===== src/rtl/rot_pkg.sv =====
// Shared types and constants for the rotate/shift controller.
package rot_pkg;

    typedef enum logic [1:0] {
        IDLE,
        ROTATE,
        DONE
    } state_t;

    localparam int ROT_WIDTH = 8;
    localparam int ROT_AMT_W = 3;

    localparam logic DIR_RIGHT = 1'b0;
    localparam logic DIR_LEFT  = 1'b1;

endpackage


===== src/rtl/rot_shift_ctrl_if.sv =====
// Job request / result handshake bundle for rot_shift_ctrl.
interface rot_shift_ctrl_if #(
    parameter int WIDTH = 8,
    parameter int AMT_W = 3
) ();

    logic             IN_VALID;
    logic             IN_READY;
    logic [WIDTH-1:0] Din;
    logic [AMT_W-1:0] AMT;
    logic             DIR;
    logic             OUT_VALID;
    logic             OUT_READY;
    logic [WIDTH-1:0] Dout;
    logic             BUSY;

    modport master (
        output IN_VALID, Din, AMT, DIR, OUT_READY,
        input  IN_READY, OUT_VALID, Dout, BUSY
    );

    modport slave (
        input  IN_VALID, Din, AMT, DIR, OUT_READY,
        output IN_READY, OUT_VALID, Dout, BUSY
    );

endinterface


===== src/rtl/rot_reg.sv =====
// Loadable one-bit rotate register; left rotation only with ROT_LEFT_EN.
module rot_reg
    import rot_pkg::*;
#(
    parameter int WIDTH = ROT_WIDTH
) (
    input  logic             clk,
    input  logic             rst_n,
    input  logic             load,
    input  logic             shift_en,
    input  logic             dir,
    input  logic [WIDTH-1:0] d,
    output logic [WIDTH-1:0] q
);

    logic [WIDTH-1:0] r_nxt;

`ifdef ROT_LEFT_EN
    assign r_nxt = (dir == DIR_LEFT) ?
                   {q[WIDTH-2:0], q[WIDTH-1]} :
                   {q[0], q[WIDTH-1:1]};
`else
    logic unused_dir;
    assign unused_dir = dir;
    assign r_nxt = {q[0], q[WIDTH-1:1]};
`endif

    always_ff @(posedge clk or negedge rst_n) begin
        if (!rst_n) begin
            q <= '0;
        end else if (load) begin
            q <= d;
        end else if (shift_en) begin
            q <= r_nxt;
        end
    end

endmodule


===== src/rtl/rot_shift_ctrl.sv =====
// Rotate controller: FSM, down-counter and handshake around rot_reg.
// Optional macro ROT_LEFT_EN enables DIR-selected left rotation.
module rot_shift_ctrl
    import rot_pkg::*;
#(
    parameter int WIDTH = ROT_WIDTH,
    parameter int AMT_W = ROT_AMT_W
) (
    input logic         CLK,
    input logic         RST_N,
    rot_shift_ctrl_if.slave bus
);

    state_t           state_q;
    state_t           state_d;
    logic [AMT_W-1:0] cnt_q;
    logic             load;
    logic             shift_en;
    logic             dir_q;
    logic [WIDTH-1:0] r_q;

    always_ff @(posedge CLK or negedge RST_N) begin
        if (!RST_N) begin
            state_q <= IDLE;
        end else begin
            state_q <= state_d;
        end
    end

    always_comb begin
        state_d  = state_q;
        load     = 1'b0;
        shift_en = 1'b0;
        unique case (state_q)
            IDLE: begin
                if (bus.IN_VALID) begin
                    load    = 1'b1;
                    state_d = (bus.AMT == '0) ? DONE : ROTATE;
                end
            end
            ROTATE: begin
                shift_en = 1'b1;
                if (cnt_q == AMT_W'(1)) begin
                    state_d = DONE;
                end
            end
            DONE: begin
                if (bus.OUT_READY) begin
                    state_d = IDLE;
                end
            end
            default: begin
                state_d = IDLE;
            end
        endcase
    end

    // Decrement only while rotating so the counter can never wrap.
    always_ff @(posedge CLK or negedge RST_N) begin
        if (!RST_N) begin
            cnt_q <= '0;
        end else if (load) begin
            cnt_q <= bus.AMT;
        end else if (shift_en) begin
            cnt_q <= cnt_q - AMT_W'(1);
        end
    end

`ifdef ROT_LEFT_EN
    always_ff @(posedge CLK or negedge RST_N) begin
        if (!RST_N) begin
            dir_q <= DIR_RIGHT;
        end else if (load) begin
            dir_q <= bus.DIR;
        end
    end
`else
    logic unused_dir;
    assign unused_dir = bus.DIR;
    assign dir_q      = DIR_RIGHT;
`endif

    rot_reg #(
        .WIDTH (WIDTH)
    ) u_reg (
        .clk      (CLK),
        .rst_n    (RST_N),
        .load     (load),
        .shift_en (shift_en),
        .dir      (dir_q),
        .d        (bus.Din),
        .q        (r_q)
    );

    assign bus.IN_READY  = (state_q == IDLE);
    assign bus.OUT_VALID = (state_q == DONE);
    assign bus.BUSY      = (state_q != IDLE);
    assign bus.Dout      = r_q;

endmodule


===== src/flat_wrapper.sv =====
// flat-port wrapper written by rule: the top's interface ports become plain ports
module rot_shift_ctrl_flat import rot_pkg::*;
#(
    parameter int WIDTH = ROT_WIDTH,
    parameter int AMT_W = ROT_AMT_W
)
  (CLK, RST_N, bus_IN_VALID, bus_Din, bus_AMT, bus_DIR, bus_OUT_READY, bus_IN_READY, bus_OUT_VALID, bus_Dout, bus_BUSY);
  rot_shift_ctrl_if #(.WIDTH(WIDTH), .AMT_W(AMT_W)) bus_i ();
  input logic CLK;
  input logic RST_N;
  input wire logic [$bits(bus_i.IN_VALID)-1:0] bus_IN_VALID;
  input wire logic [$bits(bus_i.Din)-1:0] bus_Din;
  input wire logic [$bits(bus_i.AMT)-1:0] bus_AMT;
  input wire logic [$bits(bus_i.DIR)-1:0] bus_DIR;
  input wire logic [$bits(bus_i.OUT_READY)-1:0] bus_OUT_READY;
  output wire logic [$bits(bus_i.IN_READY)-1:0] bus_IN_READY;
  output wire logic [$bits(bus_i.OUT_VALID)-1:0] bus_OUT_VALID;
  output wire logic [$bits(bus_i.Dout)-1:0] bus_Dout;
  output wire logic [$bits(bus_i.BUSY)-1:0] bus_BUSY;
  assign bus_i.IN_VALID = bus_IN_VALID;
  assign bus_i.Din = bus_Din;
  assign bus_i.AMT = bus_AMT;
  assign bus_i.DIR = bus_DIR;
  assign bus_i.OUT_READY = bus_OUT_READY;
  assign bus_IN_READY = bus_i.IN_READY;
  assign bus_OUT_VALID = bus_i.OUT_VALID;
  assign bus_Dout = bus_i.Dout;
  assign bus_BUSY = bus_i.BUSY;
  rot_shift_ctrl #(.WIDTH(WIDTH), .AMT_W(AMT_W)) u_core (.CLK(CLK), .RST_N(RST_N), .bus(bus_i));
endmodule

===== config.mk =====
export PLATFORM = asap7
export DESIGN_NAME = rot_shift_ctrl_flat
export DESIGN_NICKNAME = d
export VERILOG_FILES = /design/src/rtl/rot_pkg.sv /design/src/rtl/rot_shift_ctrl_if.sv /design/src/rtl/rot_reg.sv /design/src/rtl/rot_shift_ctrl.sv /design/src/flat_wrapper.sv
export SDC_FILE = /design/constraint.sdc
export NUM_CORES = 1
export LEC_CHECK = 0
export ABC_AREA = 0
export ABC_CLOCK_PERIOD_IN_PS = 260
export BUFFER_PORTS_ARGS = -buffer_cell BUFx4_ASAP7_75t_R
export CORE_MARGIN = 1
export CORE_UTILIZATION = 30
export CORNER = TC
export DETAILED_ROUTE_END_ITERATION = 10
export GPL_TIMING_DRIVEN = 0
export HOLD_SLACK_MARGIN = 10.0
export PLACE_DENSITY = 0.56
export SETUP_SLACK_MARGIN = 5.0
export SYNTH_ARGS = -nofsm -noshare
export SYNTH_HDL_FRONTEND = slang
export SYNTH_SLANG_ARGS = --single-unit

===== constraint.sdc =====
# times in ps, capacitances in fF
create_clock -name CLK -period 260 [get_ports CLK]
set_clock_uncertainty 15 [all_clocks]
set_input_delay 0 -clock CLK [delete_from_list [all_inputs] [get_ports CLK]]
set_output_delay 0 -clock CLK [all_outputs]
set_load 5 [all_outputs]

==> metrics.txt, run 1 <==
most common cell after layout, fill and taps aside BUFx2; postcts setup bufs 0; Starting Density 31.0%; vias in the first global route 1059; Final Max Slew Viols 0; CTS Buf Count 3; GP Congestion 0.482; overall routed net length 265 um; drt pass-1 iters 2; CTS tree built; WP data arrival 231 ps; CP Data Required Time 274 ps; vias per cell 5.33; die area 65.1 um^2; antenna cells 0; Synth Area per Inst 0.142 um^2; Mapped Area 11.1 um^2; PnR Total Power 0.441 mW; post-route antenna net violation count 0; Startpoint Class flip-flop; I/O Buffers 25; share of layout cells above drive strength 1 52.4%; total track usage 5.44%; Final Hold Viols 0; CTS sink cnt 13; wire length of the first global-routing pass 453 um; distinct cell type count after synthesis 18; Pwr per Cell Area 24900 nW/um^2; Ys Warns 1; Hold Slack 13.5 ps; max cap viols 0; Worst Reg-to-Reg Cells 4; CTS Hold Bufs 28; most frequent cells in the layout 34 x BUFx2, 25 x BUFx4, 16 x INVx1; Setup violations, final 0; core region area 35.6 um^2; H-tree depth 1; detailed-route DRC error count 0; worst hold stages 5; Max clock buf depth 2; CTS resizes 0; R2R Setup Slk 42 ps; Reg-to-Reg End u_core.cnt_q[1]; Fmax achieved 4.60 GHz; Period Utilization, post-route 83.7%; largest net degree at the start of global routing 14; HPWL after DPL 197 um; status finished clean; Remaining Overflow, GRT 0; Static Leak 12.6 nW; synth-to-layout area growth 60.5%; fin crit period 218 ps; Worst R2R Start u_core.state_q[0]; Die Y-Extent 8.07 um; HP Start bus_AMT[2]; CTS clock-pin slew for the worst setup and hold paths 26 ps; DR iter-0 viols 12; slew margin rel. 81.1%; Crit. End Element flip-flop; die span in x 8.07 um; cell count after synthesis 78; clock tree root buffer cell BUFx2; #FFs+latches synth 13; RSZ-0062 raised after global routing false; Crit Path Category reg2reg; post-layout net count 164; VDD IR max 4.96 mV; Tightest Hold Check Type in2reg; Hold Path End u_core.cnt_q[2]; sequential share of the synthesized area 44.6%; Setup TNS Final 0 ps; Worst Path Max Fanout 10; FP Rows 22; clock latency at the later pin of the worst-skew pair 42 ps; Avg WL per Cell 1.39 um; I/O pins 27; Worst-Margin Slew 60.4 ps; via count 1018
-- flip-flops by register name, summed over array words and instances, names as in the netlist --
name,flops
u_core.state_q,2
u_core.u_reg.q,8
u_core.cnt_q,3
-- how the worst max path moves through the flow --
| stage | from | end | slack, ps | cells after the start |
|---|---|---|---|---|
| CTS | u_core.state_q[0] | u_core.cnt_q[1] | 44 | 4 |
| global route | u_core.state_q[0] | bus_BUSY | 36 | 4 |
| finish | u_core.state_q[0] | u_core.cnt_q[1] | 42 | 4 |
| global placement | u_core.state_q[0] | u_core.cnt_q[1] | 48 | 4 |
| detailed placement | u_core.state_q[0] | u_core.cnt_q[1] | 47 | 4 |
| floorplan | u_core.state_q[0] | u_core.cnt_q[1] | 60 | 4 |
-- cell families after synthesis --
family | count (synthesis) | synth area share, %
AOI/OAI and AO/OA | 25 | 28.6
other | 1 | 0.396
and+or+nand+nor | 18 | 15.6
buffers and inverters | 21 | 10.8
DFF | 13 | 44.6
-- layer usage --
layer	share of wire, %	global-route usage (%)	wire length (um)	vias up
M1	-	-	-	401
M2	40	11.6	105	542
M3	48	10.9	126	60
M4	7.5	2.01	20	15
M5	4.5	2.12	12	0
M6	0	0	0	0
M7	0	0	0	-
-- cell type report --
type | instances | area [um^2]
tie | 13 | 0.569
timing repair buffer | 53 | 4.59
multi-input combinational | 43 | 4.88
tap | 44 | 1.28
buffer | 4 | 0.437
clock buffer | 4 | 0.292
fill | 202 | 17.9
inverter | 17 | 0.758
sequential | 13 | 4.93
-- critical path, cell delays in order (launching register included) --
cell and delay (ps):
DFFASRHQNx1 68, INVx1 24, BUFx2 38, AO32x1 34, AO31x2 25
-- synthesized netlist by cell type --
cell type	instances	share of area [%]
AND2x2	5	4.0
AO21x1	4	3.2
AO221x1	3	4.0
OR3x1	3	2.4
NOR2x1	1	0.79
DFFASRHQNx1	13	45
AO22x1	1	1.2
INVx1	16	6.3
AND3x4	1	1.8
BUFx6f	2	2.6
AO21x2	6	5.5
AO31x2	3	6.3
BUFx2	2	1.3
TIEHIx1	1	0.40
AND3x1	7	5.5
AO32x1	8	8.4
INVx2	1	0.53
OR5x1	1	1.1
-- power by group --
part	switching, mW	internal [mW]
clock network	0.0200	0.0156
registers	0.0149	0.0992
logic	0.148	0.143
-- stage by stage --
step | cell area, um^2 | worst slack, ps | util (%) | cells
5_1_grt | 17.7 | 35.7 | 49.8 | 191
2_1_floorplan | 11.6 | 59.6 | - | 90
6_report | 17.7 | 42.4 | 49.8 | 191
3_5_place_dp | 15.4 | 46.6 | 43.3 | 159
3_3_place_gp | 15.4 | 47.5 | 43.3 | 159
4_1_cts | 17.7 | 43.7 | 49.8 | 191
No activity file was read; power rests on OpenSTA's default activity.
==> inputs of run 2 (changes only) <==
--- a/config.mk
+++ b/config.mk
@@ -6,7 +6,7 @@
 export NUM_CORES = 1
 export LEC_CHECK = 0
 export ABC_AREA = 0
-export ABC_CLOCK_PERIOD_IN_PS = 260
+export ABC_CLOCK_PERIOD_IN_PS = 220
 export BUFFER_PORTS_ARGS = -buffer_cell BUFx4_ASAP7_75t_R
 export CORE_MARGIN = 1
 export CORE_UTILIZATION = 30
==> constraint.sdc (replaced) <==
# times in ps, capacitances in fF
create_clock -name CLK -period 220 [get_ports CLK]
set_clock_uncertainty 15 [all_clocks]
set_input_delay 0 -clock CLK [delete_from_list [all_inputs] [get_ports CLK]]
set_output_delay 0 -clock CLK [all_outputs]
set_load 5 [all_outputs]
==> run 2 against run 1 <==
Against the previous run: power grew 23%; final cell count grew 1.0%; worst setup slack lost 36 ps; routed wire length grew 0.38%; die area is the same; combinational power grew 25%; maximum frequency grew 1.7%; sequential cell count is the same; global-route usage is the same; sequential share of layout area shrank 0.58 points; count of clock-buffer cells in the layout is the same; highest routed layer unchanged.
==> metrics.txt, run 2 (synthesized netlist as in run 1, its figures left out) <==
post-layout net count 166 (was 164); Fillers 197 (was 202); Remaining Overflow, GRT 0 (unchanged); GP Congestion 0.482 (unchanged); core region area 35.6 um^2 (unchanged); largest net degree at the start of global routing 14 (unchanged); CTS sink cnt 13 (unchanged); CP Data Required Time 233 ps (was 274 ps); Bufs and invs on worst path 1 (was 2); slowest cell on the critical path DFFASRHQNx1 (unchanged); most frequent cells in the layout 34 x BUFx2, 22 x BUFx4, 14 x INVx1 (was 34 x BUFx2, 25 x BUFx4, 16 x INVx1); crit path cell chain BUFx6f, AND3x4, AO32x1, AO31x2 (was INVx1, BUFx2, AO32x1, AO31x2); Starting Density 31.0% (unchanged); total track usage 5.44% (unchanged); overall routed net length 266 um (was 265 um); placed cells 159 (unchanged); Setup TNS Final 0 ps (unchanged); Final Max Slew Viols 0 (unchanged); Worst Reg-to-Reg Cells 4 (unchanged); status finished clean (unchanged); Worst Path Max Fanout 10 (unchanged); via count 1026 (was 1018); vias per cell 5.32 (was 5.33); post-route antenna net violation count 0 (unchanged); Period Utilization, post-route 97.2% (was 83.7%); multi-input logic area 4.94 um^2 (was 4.88 um^2); register area 4.93 um^2 (unchanged); Crit. End Element flip-flop (unchanged); Die Y-Extent 8.07 um (unchanged); RSZ-0062 raised after global routing true (was false); Static Leak 13.2 nW (was 12.6 nW); I/O Buffers 25 (unchanged); I/O pins 27 (unchanged); Setup violations, final 0 (unchanged); Avg WL per Cell 1.38 um (was 1.39 um); HPWL after DPL 197 um (unchanged); Seq pwr share 25.1% (was 25.9%); Final Hold Viols 0 (unchanged); CTS clock-pin slew for the worst setup and hold paths 25 ps (was 26 ps); synth-to-layout area growth 64.0% (was 60.5%); combinational power share 67.1% (was 66.0%); clock group share of total power 7.8% (was 8.1%); CP peak stage delay 73 ps (was 68 ps); clock latency at the later pin of the worst-skew pair 42 ps (about the same); R2R Setup Slk 6 ps (was 42 ps); Crit Path Category reg2reg (unchanged); die span in x 8.07 um (unchanged); Tightest Hold Check Type in2reg (unchanged); VDD IR max 6.16 mV (was 4.96 mV); Max clock buf depth 2 (unchanged); WP data arrival 227 ps (was 231 ps); slew margin rel. 81.2% (was 81.1%); H-tree depth 1 (unchanged); switching share of power 41.3% (was 41.5%); Worst R2R Start u_core.state_q[0] (unchanged); vias in the first global route 1059 (unchanged); CTS tree built (unchanged); Final Util 50.9% (was 49.8%); Largest register FFs 8 (unchanged); share of layout cells above drive strength 1 54.4% (was 52.4%); antenna cells 0 (unchanged); worst hold stages 5 (unchanged); die area 65.1 um^2 (unchanged); DR iter-0 viols 13 (was 12); HP Start bus_AMT[2] (unchanged); Worst-Margin Slew 60.3 ps (was 60.4 ps); drt pass-1 iters 3 (was 2); fin crit period 214 ps (was 218 ps); P_sw 0.224 mW (was 0.183 mW); Top reg by flops u_core.u_reg.q (unchanged); Fmax achieved 4.68 GHz (was 4.60 GHz); Crit path max-delay family flip-flops (unchanged); top flop regs u_core.u_reg.q x8, u_core.cnt_q x3, u_core.state_q x2 (unchanged); detailed-route DRC error count 0 (unchanged); CTS Buf Count 3 (unchanged); max cap viols 0 (unchanged); Non-Filler Instances 193 (was 191); most common cell after layout, fill and taps aside BUFx2 (unchanged); Reg-to-Reg End u_core.cnt_q[1] (unchanged); Internal Pwr Total 0.319 mW (was 0.258 mW); Hold Path End u_core.cnt_q[2] (unchanged); Pwr per Cell Area 30000 nW/um^2 (was 24900 nW/um^2); FP Rows 22 (unchanged); wire length of the first global-routing pass 453 um (unchanged); clock tree root buffer cell BUFx2 (unchanged); Startpoint Class flip-flop (unchanged)
[run 2: worst max path at each step]
stage | startpoint | endpoint | slack (ps) | cells past startpoint
3_5_place_dp | u_core.state_q[0] | u_core.cnt_q[1] | 7 | 4
3_3_place_gp | u_core.state_q[0] | u_core.cnt_q[1] | 8 | 4
4_1_cts | u_core.state_q[0] | bus_BUSY | 6 | 4
2_1_floorplan | u_core.state_q[0] | u_core.cnt_q[1] | 20 | 4
6_report | u_core.state_q[0] | u_core.cnt_q[1] | 6 | 4
5_1_grt | u_core.state_q[0] | u_core.cnt_q[1] | 4 | 4
[run 2: routing by layer]
layer | track usage [%] | part of all wire, % | vias up | wire length (um)
M5 | 2.12 | 4.9 | 0 | 13
M2 | 11.6 | 40 | 550 | 107
M6 | 0 | 0 | 0 | 0
M7 | 0 | 0 | - | 0
M4 | 2.01 | 7.1 | 15 | 19
M3 | 10.9 | 47 | 56 | 126
M1 | - | - | 405 | -
[run 2: area by class of cell]
type | count | share of cell area (%)
plain buffers | 4 | 2.49
clock buffers | 4 | 1.61
inverters | 17 | 4.59
multi-input cells | 43 | 27.3
flip-flops and latches | 13 | 27.2
well taps | 44 | 7.08
tie cells | 13 | 3.14
repair buffers | 55 | 26.6
[run 2: what timing repair did]
item / CTS / global route
gates resized for setup: 1 / 10
pin swaps: 0 / 1
hold buffers: 28 / 0
endpoints found under the hold margin: 26 / 0
cloned: 0 / 1
setup endpoints to repair: 1 / 4
setup buffers: 0 / 1
[run 2: tightest hold or removal path, stage by stage]
cell,delay (ps)
BUFx2,15
BUFx4,24
BUFx2,18
AND2x2,19
AO31x2,13
[run 2: power by group through the flow]
stage          Clock [mW]  Sequential (mW)  Combinational, mW
6_report           0.0424            0.136              0.365
5_1_grt            0.0462            0.138              0.380
4_1_cts            0.0430            0.135              0.348
3_5_place_dp            0            0.137              0.335
3_3_place_gp            0            0.136              0.333
2_1_floorplan           0            0.135              0.254
[run 2: metrics by stage]
stage | hold slack, ps | worst slack (ps) | total power [mW] | cell area, um^2
2_1_floorplan | -36.2 | 19.6 | 0.389 | 11.6
3_3_place_gp | -9.14 | 7.51 | 0.469 | 15.4
3_5_place_dp | -8.77 | 6.63 | 0.472 | 15.4
4_1_cts | 13.8 | 5.72 | 0.525 | 17.8
5_1_grt | 11.7 | 4.13 | 0.564 | 18.1
6_report | 13.9 | 6.10 | 0.543 | 18.1
==> inputs of run 3 (changes only) <==
--- a/config.mk
+++ b/config.mk
@@ -14,8 +14,10 @@
 export DETAILED_ROUTE_END_ITERATION = 10
 export GPL_TIMING_DRIVEN = 0
 export HOLD_SLACK_MARGIN = 10.0
-export PLACE_DENSITY = 0.56
+export PLACE_DENSITY = 0.55
 export SETUP_SLACK_MARGIN = 5.0
 export SYNTH_ARGS = -nofsm -noshare
 export SYNTH_HDL_FRONTEND = slang
+export SYNTH_HIERARCHICAL = 1
+export SYNTH_MINIMUM_KEEP_SIZE = 0
 export SYNTH_SLANG_ARGS = --single-unit
==> run 3 against run 2 <==
Against the previous run: die area is 7.9% higher; via count is 9.6% higher; non-clock buffer count is 16 higher; clock power is 0.9% lower; largest power group unchanged; count of clock-buffer cells in the layout stayed put; synthesized cell count is 17% higher; the run now ends with setup timing unresolved; power is 26% higher; synthesized area is 11% higher; maximum frequency is 10% lower; final cell count is 15% higher; combinational power is 33% higher.
==> metrics.txt, run 3 <==
Ys Warns 34 (was 1); sequential share of the synthesized area 40.3% (was 44.6%); Worst Path Max Fanout 5 (was 10); clock tree root buffer cell BUFx2 (unchanged); Worst Reg-to-Reg Cells 7 (was 4); top-count cell post-synth INVx1 (unchanged); Synth area leader DFFASRHQNx1 (unchanged); Period Utilization, post-route 108% (was 97.2%); FP Rows 23 (was 22); synth cell count leaders 18 x INVx1, 13 x DFFASRHQNx1, 9 x NAND2x1 (was 16 x INVx1, 13 x DFFASRHQNx1, 8 x AO32x1); core region area 39.2 um^2 (was 35.6 um^2); Bufs and invs on worst path 3 (was 1); slew margin rel. 81.7% (was 81.2%); top cell type's share of synthesized area 40.3% (was 44.6%); Top reg by flops u_core/u_reg/q (was u_core.u_reg.q); Synth Area per Inst 0.134 um^2 (was 0.142 um^2); share of layout cells above drive strength 1 60.0% (was 54.4%); Setup violations, final 11 (was 0); PnR Total Power 0.686 mW (was 0.543 mW); wire length of the first global-routing pass 481 um (was 453 um); pre-CTS WS -41.5 ps (was 6.63 ps); Die Y-Extent 8.38 um (was 8.07 um); Crit Path Category reg2reg (unchanged); slowest cell on the critical path DFFASRHQNx1 (unchanged); Top FF cell, synth DFFASRHQNx1 (unchanged); Pwr per Cell Area 32500 nW/um^2 (was 30000 nW/um^2); post-route antenna net violation count 0 (unchanged); distinct cell type count after synthesis 29 (was 18); CTS sink cnt 13 (unchanged); overall routed net length 271 um (was 266 um); #FFs+latches synth 13 (unchanged); Mapped Area 12.2 um^2 (was 11.1 um^2); Synth area leaders DFFASRHQNx1 40%, OA211x2 7.6%, INVx1 6.4% (was DFFASRHQNx1 45%, AO32x1 8.4%, AO31x2 6.3%); Worst-Margin Slew 58.6 ps (was 60.3 ps); most frequent cells in the layout 40 x BUFx2, 23 x BUFx4, 17 x INVx1 (was 34 x BUFx2, 22 x BUFx4, 14 x INVx1); CTS tree built (unchanged); post-layout net count 192 (was 166); Max clock buf depth 2 (unchanged); top flop regs u_core/u_reg/q x8, u_core/cnt_q x3, u_core/state_q x2 (was u_core.u_reg.q x8, u_core.cnt_q x3, u_core.state_q x2); max cap viols 0 (unchanged); GP Congestion 0.476 (was 0.482); VDD IR max 6.43 mV (was 6.16 mV); failing checks setup timing; Remaining Overflow, GRT 0 (unchanged); Final Hold Viols 0 (unchanged); Crit path max-delay family flip-flops (unchanged); H-tree depth 1 (unchanged); drt pass-1 iters 2 (was 3); I/O Buffers 25 (unchanged); I/O pins 27 (unchanged); area of placed instances 16.6 um^2 (was 15.4 um^2); CTS clock-pin slew for the worst setup and hold paths 25 ps (about the same); Starting Density 31.1% (was 31.0%); Startpoint Class flip-flop (unchanged); via count 1124 (was 1026); Hold Slack 9.71 ps (was 13.9 ps); largest net degree at the start of global routing 14 (unchanged); RSZ-0062 raised after global routing true (unchanged); total track usage 5.46% (was 5.44%); Crit. End Element flip-flop (unchanged); most common cell after layout, fill and taps aside BUFx2 (unchanged); vias in the first global route 1175 (was 1059); Largest register FFs 8 (unchanged); Static Leak 17.1 nW (was 13.2 nW); Final Util 53.8% (was 50.9%); DR iter-0 viols 29 (was 13); Async SR Flop Fraction 100% (unchanged); Worst R2R Start u_core/state_q[0] (was u_core.state_q[0]); crit path cell chain BUFx12, INVx5, AND2x4, BUFx12f, NAND2x1, OA211x2, AO21x2 (was BUFx6f, AND3x4, AO32x1, AO31x2); cell count after synthesis 91 (was 78); Avg WL per Cell 1.23 um (was 1.38 um); WP data arrival 262 ps (was 227 ps); Fillers 214 (was 197); Setup TNS Final -133 ps (was 0 ps); CTS Buf Count 3 (unchanged); setup ws final -17.9 ps (was 6.10 ps); vias per cell 5.09 (was 5.32); clock latency at the later pin of the worst-skew pair 42 ps (about the same); Non-Filler Instances 221 (was 193); die area 70.2 um^2 (was 65.1 um^2); Reg-to-Reg End u_core/u_reg/q[3] (was u_core.cnt_q[1]); design area 21.1 um^2 (was 18.1 um^2); Tightest Hold Check Type in2async (was in2reg); synth-to-layout area growth 72.7% (was 64.0%); detailed-route DRC error count 0 (unchanged); fin crit period 238 ps (was 214 ps); HPWL after DPL 187 um (was 197 um); Fmax achieved 4.20 GHz (was 4.68 GHz); die span in x 8.38 um (was 8.07 um); CP peak stage delay 67 ps (was 73 ps); CP Data Required Time 244 ps (was 233 ps); placed cells 172 (was 159); Final Max Slew Viols 0 (unchanged); R2R Setup Slk -18 ps (was 6 ps); antenna cells 0 (unchanged); status complete, but fails checks (was finished clean)
-- run 3: how the worst max path moves through the flow --
stage,startpoint,end,slack [ps],depth (start not counted)
3_3_place_gp,u_core/state_q[0],u_core/u_reg/q[4],-43,8
6_report,u_core/state_q[0],u_core/u_reg/q[3],-18,7
2_1_floorplan,u_core/state_q[0],u_core/u_reg/q[3],-33,8
4_1_cts,u_core/state_q[0],u_core/u_reg/q[4],-18,7
3_5_place_dp,u_core/state_q[0],u_core/u_reg/q[4],-42,8
5_1_grt,u_core/state_q[0],u_core/u_reg/q[3],-24,7
-- run 3: layout make-up --
cell class	instances	area [um^2]	area share [%]
plain buffers	3	0.642	3.04
inverters	20	0.977	4.63
well taps	46	1.34	6.36
tie cells	13	0.569	2.70
multi-input cells	50	5.66	26.8
repair buffers	72	6.69	31.7
flip-flops and latches	13	4.93	23.4
clock buffers	4	0.292	1.38
-- run 3: kinds of logic after synthesis --
logic type,share of synthesized area (%)
buf+inv,14.7
compound gates,26.3
other cells,1.07
flops,40.3
simple gates,17.7
-- run 3: worst register-to-register path, stage by stage, from the launching register on --
cell,delay [ps]
DFFASRHQNx1,67
BUFx12,33
INVx5,8
AND2x4,23
BUFx12f,19
NAND2x1,8
OA211x2,35
AO21x2,26
-- run 3: power breakdown --
part           switching [mW]  total (mW)  internal, mW
registers              0.0322       0.158         0.125
logic                   0.207       0.486         0.279
clock network          0.0235      0.0420        0.0185
total                   0.263       0.686         0.423
-- run 3: what timing repair did --
item | in CTS | in global routing
pin swaps | 0 | 1
cloned | 1 | 0
setup buffers | 9 | 1
resized for setup | 13 | 5
endpoints found under the hold margin | 26 | 0
hold buffers | 36 | 0
setup endpoints to repair | 11 | 14
-- run 3: metal layers --
metal  part of all wire, %  GRT usage [%]  vias up  routed length, um
M1                       -              -      455                  -
M2                      35           11.5      589                 95
M3                      53           11.1       55                143
M4                     5.2           1.26       25                 14
M5                     6.3           2.90        0                 17
M6                       0              0        0                  0
M7                       0              0        -                  0
